===== config.mk =====
export PLATFORM = asap7
export DESIGN_NAME = toggle_cover_detector_flat
export DESIGN_NICKNAME = d
export VERILOG_FILES = /design/src/rtl/toggle_cover_detector_if.sv /design/src/rtl/toggle_cover_detector.sv /design/src/flat_wrapper.sv
export SDC_FILE = /design/constraint.sdc
export NUM_CORES = 1
export LEC_CHECK = 0
export BUFFER_PORTS_ARGS = -buffer_cell BUFx4_ASAP7_75t_R
export CAP_MARGIN = 20
export CELL_PAD_IN_SITES_DETAIL_PLACEMENT = 1
export CELL_PAD_IN_SITES_GLOBAL_PLACEMENT = 2
export CORE_ASPECT_RATIO = 2
export CORE_MARGIN = 0.75
export CORE_UTILIZATION = 44
export CORNER = BC
export DETAILED_ROUTE_END_ITERATION = 10
export PLACE_DENSITY = 0.9
export SYNTH_ARGS = -nofsm -noshare
export SYNTH_HDL_FRONTEND = slang
export SYNTH_SLANG_ARGS = --single-unit

===== constraint.sdc =====
# times in ps, capacitances in fF
create_clock -name clock -period 1741 [get_ports clock]
set_input_delay 174.1 -clock clock [delete_from_list [all_inputs] [get_ports clock]]
set_output_delay 174.1 -clock clock [all_outputs]
set_load 0.5 [all_outputs]

===== src/rtl/toggle_cover_detector_if.sv =====
// Sample/report bundle between the monitored-signal source and the toggle-cover detector.
// The master drives the sample controls; the slave returns the per-bit pulses and coverage count.
interface toggle_cover_detector_if #(
  parameter int unsigned WIDTH = 27,
  parameter int unsigned CNT_W = $clog2(WIDTH + 1)
);
  logic             enable;
  logic             clear;
  logic [WIDTH-1:0] sig;
  logic [WIDTH-1:0] valid;
  logic [CNT_W-1:0] covered_cnt;
  logic             all_covered;

  modport master (
    output enable,
    output clear,
    output sig,
    input  valid,
    input  covered_cnt,
    input  all_covered
  );

  modport slave (
    input  enable,
    input  clear,
    input  sig,
    output valid,
    output covered_cnt,
    output all_covered
  );
endinterface


===== src/rtl/toggle_cover_detector.sv =====
// Per-bit toggle-coverage tracker: pulses valid[i] once when bit i has seen both a rise and a fall,
// and keeps a running count of fully toggled bits since reset or clear.
module toggle_cover_detector #(
  parameter int unsigned WIDTH = 27,
  parameter int unsigned CNT_W = $clog2(WIDTH + 1)
) (
  input  logic                   clock,
  input  logic                   reset,
  toggle_cover_detector_if.slave bus
);

  logic [WIDTH-1:0] prev;
  logic             base_ok;
  logic [WIDTH-1:0] seen_rise;
  logic [WIDTH-1:0] seen_fall;
  logic [WIDTH-1:0] valid_q;
  logic [CNT_W-1:0] covered_cnt_q;

  logic [WIDTH-1:0] rise;
  logic [WIDTH-1:0] fall;
  logic [WIDTH-1:0] seen_rise_nxt;
  logic [WIDTH-1:0] seen_fall_nxt;
  logic [WIDTH-1:0] new_cov;
  logic [CNT_W-1:0] new_cnt;

  // Edge detection against the last enabled sample; a bit is new when both flags complete now.
  always_comb begin
    rise          = ~prev & bus.sig;
    fall          = prev & ~bus.sig;
    seen_rise_nxt = seen_rise | rise;
    seen_fall_nxt = seen_fall | fall;
    new_cov       = (seen_rise_nxt & seen_fall_nxt) & ~(seen_rise & seen_fall);
  end

  // Population count of bits completing on this sample.
  always_comb begin
    new_cnt = '0;
    for (int unsigned i = 0; i < WIDTH; i++) begin
      new_cnt = new_cnt + CNT_W'(new_cov[i]);
    end
  end

  always_ff @(posedge clock or negedge reset) begin
    if (!reset) begin
      prev          <= '0;
      base_ok       <= 1'b0;
      seen_rise     <= '0;
      seen_fall     <= '0;
      valid_q       <= '0;
      covered_cnt_q <= '0;
    end else if (bus.clear) begin
      // prev is left alone: base_ok=0 forces the next enabled sample to be a baseline.
      base_ok       <= 1'b0;
      seen_rise     <= '0;
      seen_fall     <= '0;
      valid_q       <= '0;
      covered_cnt_q <= '0;
    end else if (!bus.enable) begin
      valid_q <= '0;
    end else if (!base_ok) begin
      prev    <= bus.sig;
      base_ok <= 1'b1;
      valid_q <= '0;
    end else begin
      prev          <= bus.sig;
      seen_rise     <= seen_rise_nxt;
      seen_fall     <= seen_fall_nxt;
      valid_q       <= new_cov;
      covered_cnt_q <= covered_cnt_q + new_cnt;
    end
  end

  assign bus.valid       = valid_q;
  assign bus.covered_cnt = covered_cnt_q;
  assign bus.all_covered = (covered_cnt_q == CNT_W'(WIDTH));

endmodule


===== src/flat_wrapper.sv =====
// flat-port wrapper written by rule: the top's interface ports become plain ports
module toggle_cover_detector_flat 
#(
  parameter int unsigned WIDTH = 27,
  parameter int unsigned CNT_W = $clog2(WIDTH + 1)
)
  (clock, reset, bus_enable, bus_clear, bus_sig, bus_valid, bus_covered_cnt, bus_all_covered);
  toggle_cover_detector_if #(.WIDTH(WIDTH), .CNT_W(CNT_W)) bus_i ();
  input  logic clock;
  input  logic reset;
  input wire logic [$bits(bus_i.enable)-1:0] bus_enable;
  input wire logic [$bits(bus_i.clear)-1:0] bus_clear;
  input wire logic [$bits(bus_i.sig)-1:0] bus_sig;
  output wire logic [$bits(bus_i.valid)-1:0] bus_valid;
  output wire logic [$bits(bus_i.covered_cnt)-1:0] bus_covered_cnt;
  output wire logic [$bits(bus_i.all_covered)-1:0] bus_all_covered;
  assign bus_i.enable = bus_enable;
  assign bus_i.clear = bus_clear;
  assign bus_i.sig = bus_sig;
  assign bus_valid = bus_i.valid;
  assign bus_covered_cnt = bus_i.covered_cnt;
  assign bus_all_covered = bus_i.all_covered;
  toggle_cover_detector #(.WIDTH(WIDTH), .CNT_W(CNT_W)) u_core (.clock(clock), .reset(reset), .bus(bus_i));
endmodule

---- Yosys cells after proc, flatten, opt, wreduce, memory -nomap -nowiden ----
Index checks and enable logic that the tools add are counted.
word-level totals
  bits in registers ....................... 114
  bits of input ports ..................... 31
  output and inout bits ................... 33
  word-level logic and storage cells ...... 63
cells by class
  $add $sub $neg .......................... 27
  equality and inequality tests ........... 1
  mux-type cells .......................... 14
  bitwise operators ....................... 11
  reduce and logical (&&, ||, !) cells .... 4
operators by type and width
  kind                                   count
  2-to-1 mux 27 bit                      9
  bitwise AND 27 bit                     5
  adder 5 x 1 -> 5 bit                   25
  NOT 27 bit                             3
  OR 27 bit                              2
  2-to-1 mux 5 bit                       3
  adder 5 bit                            1
  == test 5 bit (second input constant)  1
  AND reduction 2 bit                    2
  nonzero test 2 bit                     2
  adder 1 x 1 -> 2 bit                   1
  2-to-1 mux 1 bit                       2
  NOT 1 bit                              1

---- Longest topological paths before layout ----
Gate-level depths: netlist (run 1).
  word-level depth ........................ 35
  mapped depth ............................ 23
  mapped depth without buffers ............ 23

---- Worst setup path before layout (run 1) ----
No wires, ideal clock.
  path kind ............................... input port to flip-flop
  from .................................... input port bus_sig[0]
  to ...................................... register u_core.covered_cnt_q[4], in the netlist u_core.bus.covered_cnt[4]
  library setup time ...................... 14.9 ps
  arrival time ............................ 681.1 ps
  required time ........................... 1726.1 ps
  setup slack ............................. 1045.0 ps
  cell stages on the path ................. 22
  cells stage by stage .................... NAND2x1 -> OR3x2 -> NAND2x1 -> XNOR2x2 -> FAx1 -> FAx1 -> FAx1 -> INVx1 -> FAx1 -> INVx1 -> FAx1 -> INVx1 -> FAx1 -> INVx1 -> FAx1 -> INVx1 -> FAx1 -> MAJx2 -> OAI22x1 -> XNOR2x1 -> XNOR2x1 -> AO33x2
on the way
  longest elaborated chain between the ends .. 35
ends and longest elaborated chain
  item                                  line                         text
  from (decl)                           flat_wrapper.sv:13           input wire logic [$bits(bus_i.sig)-1:0] bus_sig;
  NOT 27 bit                            toggle_cover_detector.sv:29  fall = prev & ~bus.sig;
  bitwise AND 27 bit                    toggle_cover_detector.sv:29
  OR 27 bit                             toggle_cover_detector.sv:31  seen_fall_nxt = seen_fall | fall;
  bitwise AND 27 bit * (2 in a row)     toggle_cover_detector.sv:32  new_cov = (seen_rise_nxt & seen_fall_nxt) & ~(seen_rise & seen_fall);
  adder 1 x 1 -> 2 bit *                toggle_cover_detector.sv:39  new_cnt = new_cnt + CNT_W'(new_cov[i]);
  adder 5 x 1 -> 5 bit * (25 in a row)  toggle_cover_detector.sv:39
  adder 5 bit *                         toggle_cover_detector.sv:69  covered_cnt_q <= covered_cnt_q + new_cnt;
  2-to-1 mux 5 bit *                    toggle_cover_detector.sv:60  end else if (!base_ok) begin
  2-to-1 mux 5 bit *                    toggle_cover_detector.sv:58  end else if (!bus.enable) begin
  2-to-1 mux 5 bit *                    toggle_cover_detector.sv:51  end else if (bus.clear) begin
  to (signal assigned)                  toggle_cover_detector.sv:69
  to (decl)                             toggle_cover_detector.sv:17  logic [CNT_W-1:0] covered_cnt_q;
Every way passes the cells marked *; elsewhere a longest branch is shown, timed or not. The select of a mux whose other input is x is not followed.
A chain may end at the register's enable or synchronous reset.

---- Worst setup path in the final report (run 1) ----
Same ends and word-level chain as after synthesis.

==> out/qor.txt, run 1 <==
Run status - complete, no violations
Final hold vios - 0
Delay contributed by the slowest stage of the critical path - 61 ps
Ports - 64
Area of the die - 245 µm²
Fraction of the yosys area taken by sequential cells - 49.6%
Hold Crit Start - u_core.seen_fall[6]
First-pass DRT Iterations - 2
Cell taking the most area after synthesis - DFFASRHQNx1_ASAP7_75t_R
CP startpoint kind - input port
Number of port buffers - 63
Critical path type - in2reg
TritonCTS Buffers - 17
Count of H-tree levels built during CTS - 4
Placement Rows - 73
Worst r2r path cells - 22
Number of diodes - 0
Net total in the final layout - 823
Total number of yosys warnings - 1
Shortest clock period the worst path allows after layout - 693 ps
Total Routing Usage GR - 9.47%
Area of the multi-input gates - 37.8 µm²
Final slew viol count - 0
Worst-margin pin slew - 179 ps
CTS Sinks - 114
Ordered cell list for the critical path - BUFx4, NAND2x1, OR3x2, NAND2x1, XNOR2x2, FAx1, FAx1, FAx1, INVx1, FAx1, INVx1, FAx1, INVx1, FAx1, INVx1, FAx1, INVx1, FAx1, MAJx2, OAI22x1, XNOR2x1, XNOR2x1, AO33x2
Number of buffers added for setup after CTS - 0
Launch instance of the worst register-to-register path - u_core.prev[1]
Via density per instance - 6.25
Crit path capture type - register
Slowest cell on the critical path - FAx1_ASAP7_75t_R
Dominant cell by count in the synthesized netlist - DFFASRHQNx1_ASAP7_75t_R
Clock Skew - 5.02 ps
Portion of the clock cycle consumed by the worst path in the final layout - 39.8%
Setup ws final - 1048 ps
Estimated wirelength of the detail-placed design - 1.30 mm
Synthesized netlist cell count - 593
CTS root buf - BUFx4_ASAP7_75t_R
Wire length per cell - 1.96 µm
Prevailing post-synth register cell - DFFASRHQNx1_ASAP7_75t_R
Total of endpoints with negative setup slack in the final report - 0
Routed via count - 5809
Vias in the first global route - 5989
Overall power of the completed layout - 228 µW
Data arrival, critical path - 735 ps
Final weighted congestion in routability-driven placement - 0.569
Clock insertion delay at the later pin of the skew report - 63 ps
Most instantiated cells after synthesis - DFFASRHQNx1_ASAP7_75t_R, INVx1_ASAP7_75t_R, NOR2x1_ASAP7_75t_R, NAND2x1_ASAP7_75t_R, OA21x2_ASAP7_75t_R
Required time at the worst-slack endpoint - 1784 ps
Count of unresolved DRC violations after routing - 0
Fraction of registers with async set or reset after synthesis - 100%
Post-layout util - 54.6%
WP depth - 23
DRT antenna net count - 0
Ratio of cells with drive above 1 in the final layout - 20.2%
Pin count of the biggest net entering global routing - 115
Slew margin rel. - 44.1%
Worst supply voltage drop on vdd - 807 µV
Critical R2R Capture - u_core.bus.covered_cnt[4]
Largest fanout of any net on the critical path - 4
Launch point of the critical path - bus_sig[0]
Post-CTS Resized - 0
P&R area growth vs syn - 22.9%
Post-Place Cell Area - 101 µm²
Core region area - 196 µm²
Distinct cell type count after synthesis - 28
Setup slack after placement - 993 ps
LEAKAGE - 0.0517 µW
Top cell type's share of synthesized area - 49.6%
Most common cell type on the critical path - FAx1_ASAP7_75t_R
Initial cell density of the core - 44.5%
Horizontal extent of the die - 11.4 µm
Wire length of the first global-routing pass - 2.96 mm
Setup TNS - 0 ps
Congestion Overflow GR - 0
Number of violations reported at the end of detailed-routing iteration 0 - 131
Number of maximum-capacitance violations - 0
Power density over the cells - 2130 nW/µm²
Reg-to-reg setup timing slack - 1126 ps
Post-synthesis area per instance - 0.147 µm²
Largest delay contributor family on the critical path - adder cells
Storage cell area - 43.2 µm²
Filler cell count - 1354
Post-CTS Hold Buffers - 0
Vertical die dimension - 21.4 µm
Final Cell Area - 107 µm²
CTS tree - built
Achievable clock frequency - 1440 MHz
Total of flip-flops plus latches after synthesis - 114
Detailed-route wire length - 1.82 mm
Unrepaired setup endpoints after global routing - false
Top post-synthesis cells by area - DFFASRHQNx1_ASAP7_75t_R, NOR2x1_ASAP7_75t_R, FAx1_ASAP7_75t_R
Worst-path clk slew - 10 ps
CP endpoint - u_core.bus.covered_cnt[4]
Maximum root-to-sink buffer count - 2
Synthesized cell area - 87.1 µm²
Buf+Inv Stages, Crit Path - 6
Classification of the worst-slack hold path - reg2reg
==> report_power, final <==
group          leakage, µW  switching, µW  internal [µW]
combinational       0.0352           22.4           14.4
sequential          0.0119           6.65           68.0
clock              0.00464           45.8           70.5
==> area by class of cell <==
cell class	instances	share of cell area [%]
clock buffers	21	3.91
clock inverters	11	0.858
inverters	98	4.01
multi-input cells	357	35.4
flip-flops and latches	114	40.4
well taps	146	3.98
tie cells	114	4.66
repair buffers	68	6.85
==> cells in the final DEF (no fill, tap or decap), types with 16 or more instances in the layout <==
cell / synthesis / layout
NAND2x1_ASAP7_75t_R: 51 / 51
BUFx4_ASAP7_75t_R: 0 / 64
AOI21x1_ASAP7_75t_R: 27 / 27
OR4x1_ASAP7_75t_R: 27 / 27
NOR2x1_ASAP7_75t_R: 56 / 56
INVx1_ASAP7_75t_R: 98 / 98
DFFASRHQNx1_ASAP7_75t_R: 114 / 114
BUFx10_ASAP7_75t_R: 0 / 16
OAI21x1_ASAP7_75t_R: 22 / 22
TIEHIx1_ASAP7_75t_R: 1 / 114
AO21x1_ASAP7_75t_R: 28 / 28
OR3x1_ASAP7_75t_R: 27 / 27
FAx1_ASAP7_75t_R: 22 / 22
AND3x1_ASAP7_75t_R: 26 / 26
OA21x2_ASAP7_75t_R: 31 / 31
==> flip-flops by register name (all words and copies together) (netlist names) <==
name	count
u_core.bus.valid	27
u_core.prev	27
u_core.seen_fall	27
u_core.seen_rise	27
u_core.bus.covered_cnt	5
u_core.base_ok	1
==> metrics by stage <==
step	hold slack, ps	instances
after floorplan	38.3	706
after global placement	39.3	895
after detailed placement	39.7	895
after CTS	39.9	927
after global routing	40.6	929
final	39.9	929
==> per-layer routing <==
layer / track usage, % / up-vias / share of wire (%) / wire length (µm)
M7: 0 / - / 0 / 0
M6: 0 / 0 / 0 / 0
M5: 3.14 / 0 / 3.0 / 55
M4: 2.12 / 49 / 5.3 / 96
M3: 22.4 / 250 / 59 / 1080
M2: 18.0 / 3397 / 33 / 593
M1: - / 2113 / - / -
==> worst reg2reg max path, stage by stage, from the launching register on <==
cell and delay [ps]:
DFFASRHQNx1_ASAP7_75t_R 53, NAND2x1_ASAP7_75t_R 19, OR3x2_ASAP7_75t_R 18, AND2x2_ASAP7_75t_R 18, XNOR2x2_ASAP7_75t_R 28, FAx1_ASAP7_75t_R 56
FAx1_ASAP7_75t_R 62, FAx1_ASAP7_75t_R 37, INVx1_ASAP7_75t_R 15, FAx1_ASAP7_75t_R 30, INVx1_ASAP7_75t_R 13, FAx1_ASAP7_75t_R 36
INVx1_ASAP7_75t_R 15, FAx1_ASAP7_75t_R 32, INVx1_ASAP7_75t_R 15, FAx1_ASAP7_75t_R 17, INVx1_ASAP7_75t_R 13, FAx1_ASAP7_75t_R 25
MAJx2_ASAP7_75t_R 29, OAI22x1_ASAP7_75t_R 12, XNOR2x1_ASAP7_75t_R 20, XNOR2x1_ASAP7_75t_R 17, AO33x2_ASAP7_75t_R 22
==> worst min-delay path by stage <==
| stage | endpoint | slack (ps) | depth (start not counted) |
|---|---|---|---|
| 6_report | u_core.seen_fall[6] | 40 | 1 |
| 3_3_place_gp | u_core.seen_fall[22] | 39 | 1 |
| 2_1_floorplan | u_core.seen_fall[10] | 38 | 1 |
| 3_5_place_dp | u_core.seen_fall[12] | 40 | 1 |
| 4_1_cts | u_core.seen_fall[12] | 40 | 1 |
| 5_1_grt | u_core.seen_fall[14] | 41 | 1 |
==> cell families after synthesis <==
kind of cell             count (synthesis)  synth area share, %
AND/OR/NAND/NOR                        203                 21.0
other                                    1               0.0502
AO/OA/AOI/OAI                          116                 14.3
flip-flops                             114                 49.6
adder cells (fa/ha/maj)                 24                 5.46
buffers and inverters                  121                 6.88
XOR/XNOR                                14                 2.65
Power figures use the tool's default switching activity.
==> inputs of run 2 (changes only) <==
--- a/config.mk
+++ b/config.mk
@@ -11,10 +11,10 @@
 export CELL_PAD_IN_SITES_GLOBAL_PLACEMENT = 2
 export CORE_ASPECT_RATIO = 2
 export CORE_MARGIN = 0.75
-export CORE_UTILIZATION = 44
+export CORE_UTILIZATION = 41
 export CORNER = BC
 export DETAILED_ROUTE_END_ITERATION = 10
-export PLACE_DENSITY = 0.9
+export PLACE_DENSITY = 0.85
 export SYNTH_ARGS = -nofsm -noshare
 export SYNTH_HDL_FRONTEND = slang
 export SYNTH_SLANG_ARGS = --single-unit
==> constraint.sdc (replaced) <==
# times in ps, capacitances in fF
create_clock -name clock -period 698 [get_ports clock]
set_input_delay 69.8 -clock clock [delete_from_list [all_inputs] [get_ports clock]]
set_output_delay 69.8 -clock clock [all_outputs]
set_load 0.5 [all_outputs]
==> out/qor.txt, run 2 (synthesis gave the netlist of run 1 again) <==
First-pass DRT Iterations - 3
P&R area growth vs syn - 22.8%
Number of buffers added for setup after CTS - 0
Post-CTS Resized - 0
Placement Rows - 76
Vias in the first global route - 5690
Classification of the worst-slack hold path - in2reg
Setup slack after placement - 56.6 ps
Core region area - 211 µm²
CP startpoint kind - register
Portion of the clock cycle consumed by the worst path in the final layout - 87.3%
Worst-path clk slew - 11 ps
LEAKAGE - 0.0515 µW
Detailed-route wire length - 1.68 mm
Combinational power share - 15.2%
Unrepaired setup endpoints after global routing - false
Number of standard cells in the layout, taps in and fillers out - 931
Filler cell count - 1419
Total of endpoints with negative setup slack in the final report - 0
Part of the power in registers - 31.5%
Run status - complete, no violations
CTS root buf - BUFx4_ASAP7_75t_R
Wire length of the first global-routing pass - 2.81 mm
Final slew viol count - 0
Worst supply voltage drop on vdd - 2550 µV
Number of diodes - 0
Power density over the cells - 5510 nW/µm²
Final weighted congestion in routability-driven placement - 0.595
Ratio of cells with drive above 1 in the final layout - 19.8%
Most common cell type on the critical path - FAx1_ASAP7_75t_R
Shortest clock period the worst path allows after layout - 610 ps
Wire length per cell - 1.80 µm
CTS Sinks - 114
Horizontal extent of the die - 11.8 µm
Slew margin rel. - 23.0%
Clock insertion delay at the later pin of the skew report - 63 ps
Overall power of the completed layout - 589 µW
Largest delay contributor family on the critical path - adder cells
CTS tree - built
Pin count of the biggest net entering global routing - 115
Required time at the worst-slack endpoint - 744 ps
Critical path type - reg2reg
Estimated wirelength of the detail-placed design - 1.13 mm
Maximum root-to-sink buffer count - 2
Initial cell density of the core - 41.4%
M4 wire len - 106 µm
Switching part of the total power - 28.9%
Final hold vios - 0
Total Routing Usage GR - 8.65%
Net total in the final layout - 820
Slowest cell on the critical path - FAx1_ASAP7_75t_R
Top library cells by usage in the layout, fill and taps aside - DFFASRHQNx1_ASAP7_75t_R, TIEHIx1_ASAP7_75t_R, INVx1_ASAP7_75t_R, BUFx4_ASAP7_75t_R, NOR2x1_ASAP7_75t_R
Number of violations reported at the end of detailed-routing iteration 0 - 143
Ordered cell list for the critical path - NAND2x1, OR3x2, NAND2x1, XNOR2x2, FAx1, FAx1, FAx1, INVx1, FAx1, INVx1, FAx1, INVx1, FAx1, INVx1, FAx1, INVx1, FAx1, MAJx2, OAI22x1, XNOR2x1, XNOR2x1, AO33x2
Delay contributed by the slowest stage of the critical path - 59 ps
Number of port buffers - 63
Buf+Inv Stages, Crit Path - 5
DRT antenna net count - 0
Post-CTS Hold Buffers - 0
Area of the die - 261 µm²
Via density per instance - 6.06
Worst hold slack - 26.8 ps
Largest fanout of any net on the critical path - 4
Setup TNS - 0 ps
Clock Skew - 4.31 ps
Achievable clock frequency - 1640 MHz
M3 wire length - 900 µm
Share of power burned in the clock network - 53.3%
Number of maximum-capacitance violations - 0
Routed via count - 5641
Vertical die dimension - 22.1 µm
Count of unresolved DRC violations after routing - 0
Internal power of the cells - 419 µW
Worst-margin pin slew - 246 ps
Crit path capture type - register
DP Cell Count - 900
Setup ws final - 88.4 ps
Congestion Overflow GR - 0
TritonCTS Buffers - 17
Data arrival, critical path - 656 ps
Switching power - 170 µW
Ports - 64
Post-route M2 wirelength - 596 µm
Count of H-tree levels built during CTS - 4
run 2: changes by cell type in the layout (fill, tap and decap cells not counted), sizes merged:
| cell | previous run | this run |
|---|---|---|
| INV | 109 | 99 |
| BUF | 89 | 95 |
run 2: path summary, 6_finish.rpt:
kind,slack (ps),depth (start not counted),endpoint,from
min reg2reg,39,1,u_core.seen_fall[9],u_core.seen_fall[9]
max in group asynchronous,590,1,u_core.bus.valid[5],reset
max reg2reg,88,22,u_core.bus.covered_cnt[4],u_core.prev[0]
min,27,2,u_core.prev[18],bus_sig[18]
max,88,22,u_core.bus.covered_cnt[4],u_core.prev[0]
min in group asynchronous,40,1,u_core.seen_fall[22],reset
run 2: layout make-up:
type	instances	area, µm²	area share (%)
sequential	114	43.2	40.4
multi-input combinational	357	37.8	35.4
timing repair buffer	65	6.60	6.18
clock buffer	30	5.51	5.15
tie	114	4.99	4.66
tap	152	4.43	4.14
inverter	98	4.29	4.01
clock inverter	1	0.0729	0.0682
run 2: worst register-to-register path, stage by stage, from the launching register on:
cell and delay (ps):
DFFASRHQNx1_ASAP7_75t_R 52, NAND2x1_ASAP7_75t_R 12, OR3x2_ASAP7_75t_R 29, NAND2x1_ASAP7_75t_R 12
XNOR2x2_ASAP7_75t_R 29, FAx1_ASAP7_75t_R 53, FAx1_ASAP7_75t_R 59, FAx1_ASAP7_75t_R 37
INVx1_ASAP7_75t_R 15, FAx1_ASAP7_75t_R 29, INVx1_ASAP7_75t_R 13, FAx1_ASAP7_75t_R 37
INVx1_ASAP7_75t_R 15, FAx1_ASAP7_75t_R 31, INVx1_ASAP7_75t_R 16, FAx1_ASAP7_75t_R 17
INVx1_ASAP7_75t_R 13, FAx1_ASAP7_75t_R 25, MAJx2_ASAP7_75t_R 29, OAI22x1_ASAP7_75t_R 12
XNOR2x1_ASAP7_75t_R 20, XNOR2x1_ASAP7_75t_R 17, AO33x2_ASAP7_75t_R 22
run 2: power groups by stage:
stage               clock [µW]  combinational, µW  sequential [µW]
floorplan                    0               70.1              187
global placement             0               88.8              189
detailed placement           0               89.8              189
CTS                        319               90.0              186
global route               327               95.2              187
finish                     314               89.5              186
run 2: metal layers:
layer | vias to the layer above | track usage (%)
M1 | 2105 | -
M2 | 3240 | 17.9
M3 | 231 | 18.0
M4 | 63 | 2.69
M5 | 2 | 3.89
M6 | 0 | 0
M7 | - | 0
run 2: per-stage QoR:
step	cell area (µm²)	utilization, %
2_1_floorplan	92.0	-
3_3_place_gp	101	48.1
3_5_place_dp	101	48.1
4_1_cts	107	50.8
5_1_grt	107	50.8
6_report	107	50.8
==> inputs of run 3 (changes only) <==
--- a/config.mk
+++ b/config.mk
@@ -11,10 +11,10 @@
 export CELL_PAD_IN_SITES_GLOBAL_PLACEMENT = 2
 export CORE_ASPECT_RATIO = 2
 export CORE_MARGIN = 0.75
-export CORE_UTILIZATION = 41
+export CORE_UTILIZATION = 35
 export CORNER = BC
 export DETAILED_ROUTE_END_ITERATION = 10
-export PLACE_DENSITY = 0.85
+export PLACE_DENSITY = 0.75
 export SYNTH_ARGS = -nofsm -noshare
 export SYNTH_HDL_FRONTEND = slang
 export SYNTH_SLANG_ARGS = --single-unit
==> out/qor.txt, run 3 (synthesis gave the netlist of run 1 again) <==
Count of unresolved DRC violations after routing - 0
Worst-margin pin slew - 275 ps
Data arrival, critical path - 657 ps
Net total in the final layout - 820
WHS Endpoint - u_core.prev[17]
Final weighted congestion in routability-driven placement - 0.544
Pin count of the biggest net entering global routing - 115
Ratio of cells with drive above 1 in the final layout - 19.9%
Final slew viol count - 0
Slew margin rel. - 14.1%
Estimated wirelength of the detail-placed design - 1.32 mm
Setup ws final - 82.4 ps
Unrepaired setup endpoints after global routing - false
First-pass DRT Iterations - 3
Required time at the worst-slack endpoint - 739 ps
Crit path capture type - register
Detailed-route wire length - 1.87 mm
Achievable clock frequency - 1620 MHz
Vertical die dimension - 23.8 µm
Number of buffers added for setup after CTS - 0
Slowest cell on the critical path - FAx1_ASAP7_75t_R
Number of port buffers - 63
Number of diodes - 0
Classification of the worst-slack hold path - in2reg
DRT antenna net count - 0
Launch instance of the worst register-to-register path - u_core.prev[1]
Final hold vios - 0
Buf+Inv Stages, Crit Path - 5
Critical path type - reg2reg
Worst hold slack - 30.2 ps
Clock insertion delay at the later pin of the skew report - 61 ps
CTS Sinks - 114
Post-Place Cell Area - 102 µm²
Most common cell type on the critical path - FAx1_ASAP7_75t_R
Wire length per cell - 1.98 µm
Worst-path clk slew - 9 ps
Share of power burned in the clock network - 59.9%
Routed via count - 5752
P&R area growth vs syn - 25.4%
Filler cell count - 1525
Count of H-tree levels built during CTS - 4
Area of the die - 301 µm²
Setup TNS - 0 ps
Via density per instance - 6.09
Initial cell density of the core - 35.4%
Largest fanout of any net on the critical path - 4
Part of the power in registers - 27.0%
CP startpoint kind - register
Post-CTS Hold Buffers - 0
Congestion Overflow GR - 0
Top library cells by usage in the layout, fill and taps aside - DFFASRHQNx1_ASAP7_75t_R, TIEHIx1_ASAP7_75t_R, INVx1_ASAP7_75t_R, BUFx4_ASAP7_75t_R, NOR2x1_ASAP7_75t_R
Critical R2R Capture - u_core.bus.covered_cnt[4]
Total of endpoints with negative setup slack in the final report - 0
Switching power - 197 µW
Post-CTS Resized - 0
Run status - complete, no violations
Vias in the first global route - 5933
Placement Rows - 82
Area of the multi-input gates - 37.8 µm²
Combinational power share - 13.1%
Cells on Worst Hold Path - 2
Internal power of the cells - 493 µW
CTS tree - built
Maximum root-to-sink buffer count - 2
Power density over the cells - 6320 nW/µm²
Ports - 64
Largest delay contributor family on the critical path - adder cells
Number of violations reported at the end of detailed-routing iteration 0 - 102
Setup slack after placement - 49.7 ps
LEAKAGE - 0.0536 µW
Number of standard cells in the layout, taps in and fillers out - 944
Core region area - 246 µm²
Worst r2r path cells - 22
Switching part of the total power - 28.5%
Delay contributed by the slowest stage of the critical path - 61 ps
CTS root buf - BUFx8_ASAP7_75t_R
DP Cell Count - 912
TritonCTS Buffers - 17
Worst supply voltage drop on vdd - 3060 µV
Ordered cell list for the critical path - NAND2x1, OR3x2, AND2x2, XNOR2x2, FAx1, FAx1, FAx1, INVx1, FAx1, INVx1, FAx1, INVx1, FAx1, INVx1, FAx1, INVx1, FAx1, MAJx2, OAI22x1, XNOR2x1, XNOR2x1, AO33x2
Reg-to-reg setup timing slack - 82 ps
Final Cell Area - 109 µm²
Number of maximum-capacitance violations - 0
Portion of the clock cycle consumed by the worst path in the final layout - 88.2%
Total Routing Usage GR - 8.04%
Hold Crit Start - bus_sig[17]
Wire length of the first global-routing pass - 3.03 mm
Clock Skew - 6.49 ps
Horizontal extent of the die - 12.7 µm
Storage cell area - 43.2 µm²
Shortest clock period the worst path allows after layout - 616 ps
run 3: changes by cell type in the layout (fill, tap and decap cells not counted), sizes merged:
cell / delta
BUF: -4
INV: +5
run 3: how the worst max path moves through the flow:
stage	start	end	slack (ps)	cells after the start
4_1_cts	u_core.prev[1]	u_core.bus.covered_cnt[4]	79	22
6_report	u_core.prev[1]	u_core.bus.covered_cnt[4]	82	22
3_5_place_dp	bus_sig[0]	u_core.bus.covered_cnt[4]	50	23
2_1_floorplan	bus_sig[0]	u_core.bus.covered_cnt[4]	106	22
3_3_place_gp	bus_sig[0]	u_core.bus.covered_cnt[4]	58	22
5_1_grt	u_core.prev[1]	u_core.bus.covered_cnt[4]	53	22
run 3: metal layers:
layer,part of all wire [%],routed length [µm],track usage (%)
M4,4.6,86,2.31
M5,3.7,69,2.96
M6,0,0,0
M2,34,629,14.7
M7,0,0,0
M3,58,1080,18.9
run 3: layout make-up:
cell class	instances	area share (%)
flip-flops and latches	114	39.6
multi-input cells	357	34.7
clock buffers	26	6.42
repair buffers	65	6.05
tie cells	114	4.57
well taps	164	4.38
inverters	98	3.93
clock inverters	6	0.414
run 3: worst reg2reg max path, delay by kind of cell (launching register included):
family | cells | stage delay (ps)
DFF | 1 | 52
adders and majority gates | 9 | 320
and+or+nand+nor | 3 | 54
AOI/OAI and AO/OA | 2 | 34
buffers and inverters | 5 | 72
xor gates and xnor gates | 3 | 65
run 3: power groups by stage:
stage / Combinational (µW) / Sequential [µW] / Clock [µW]
final: 90.0 / 187 / 413
after global routing: 95.1 / 187 / 427
after CTS: 90.4 / 187 / 418
after detailed placement: 90.0 / 189 / 0
after global placement: 88.7 / 189 / 0
after floorplan: 70.1 / 187 / 0
run 3: through the flow:
step	total power, µW	utilization (%)
3_3_place_gp	277	41.3
3_5_place_dp	279	41.3
6_report	690	44.3
2_1_floorplan	257	-
5_1_grt	710	44.3
4_1_cts	695	44.3
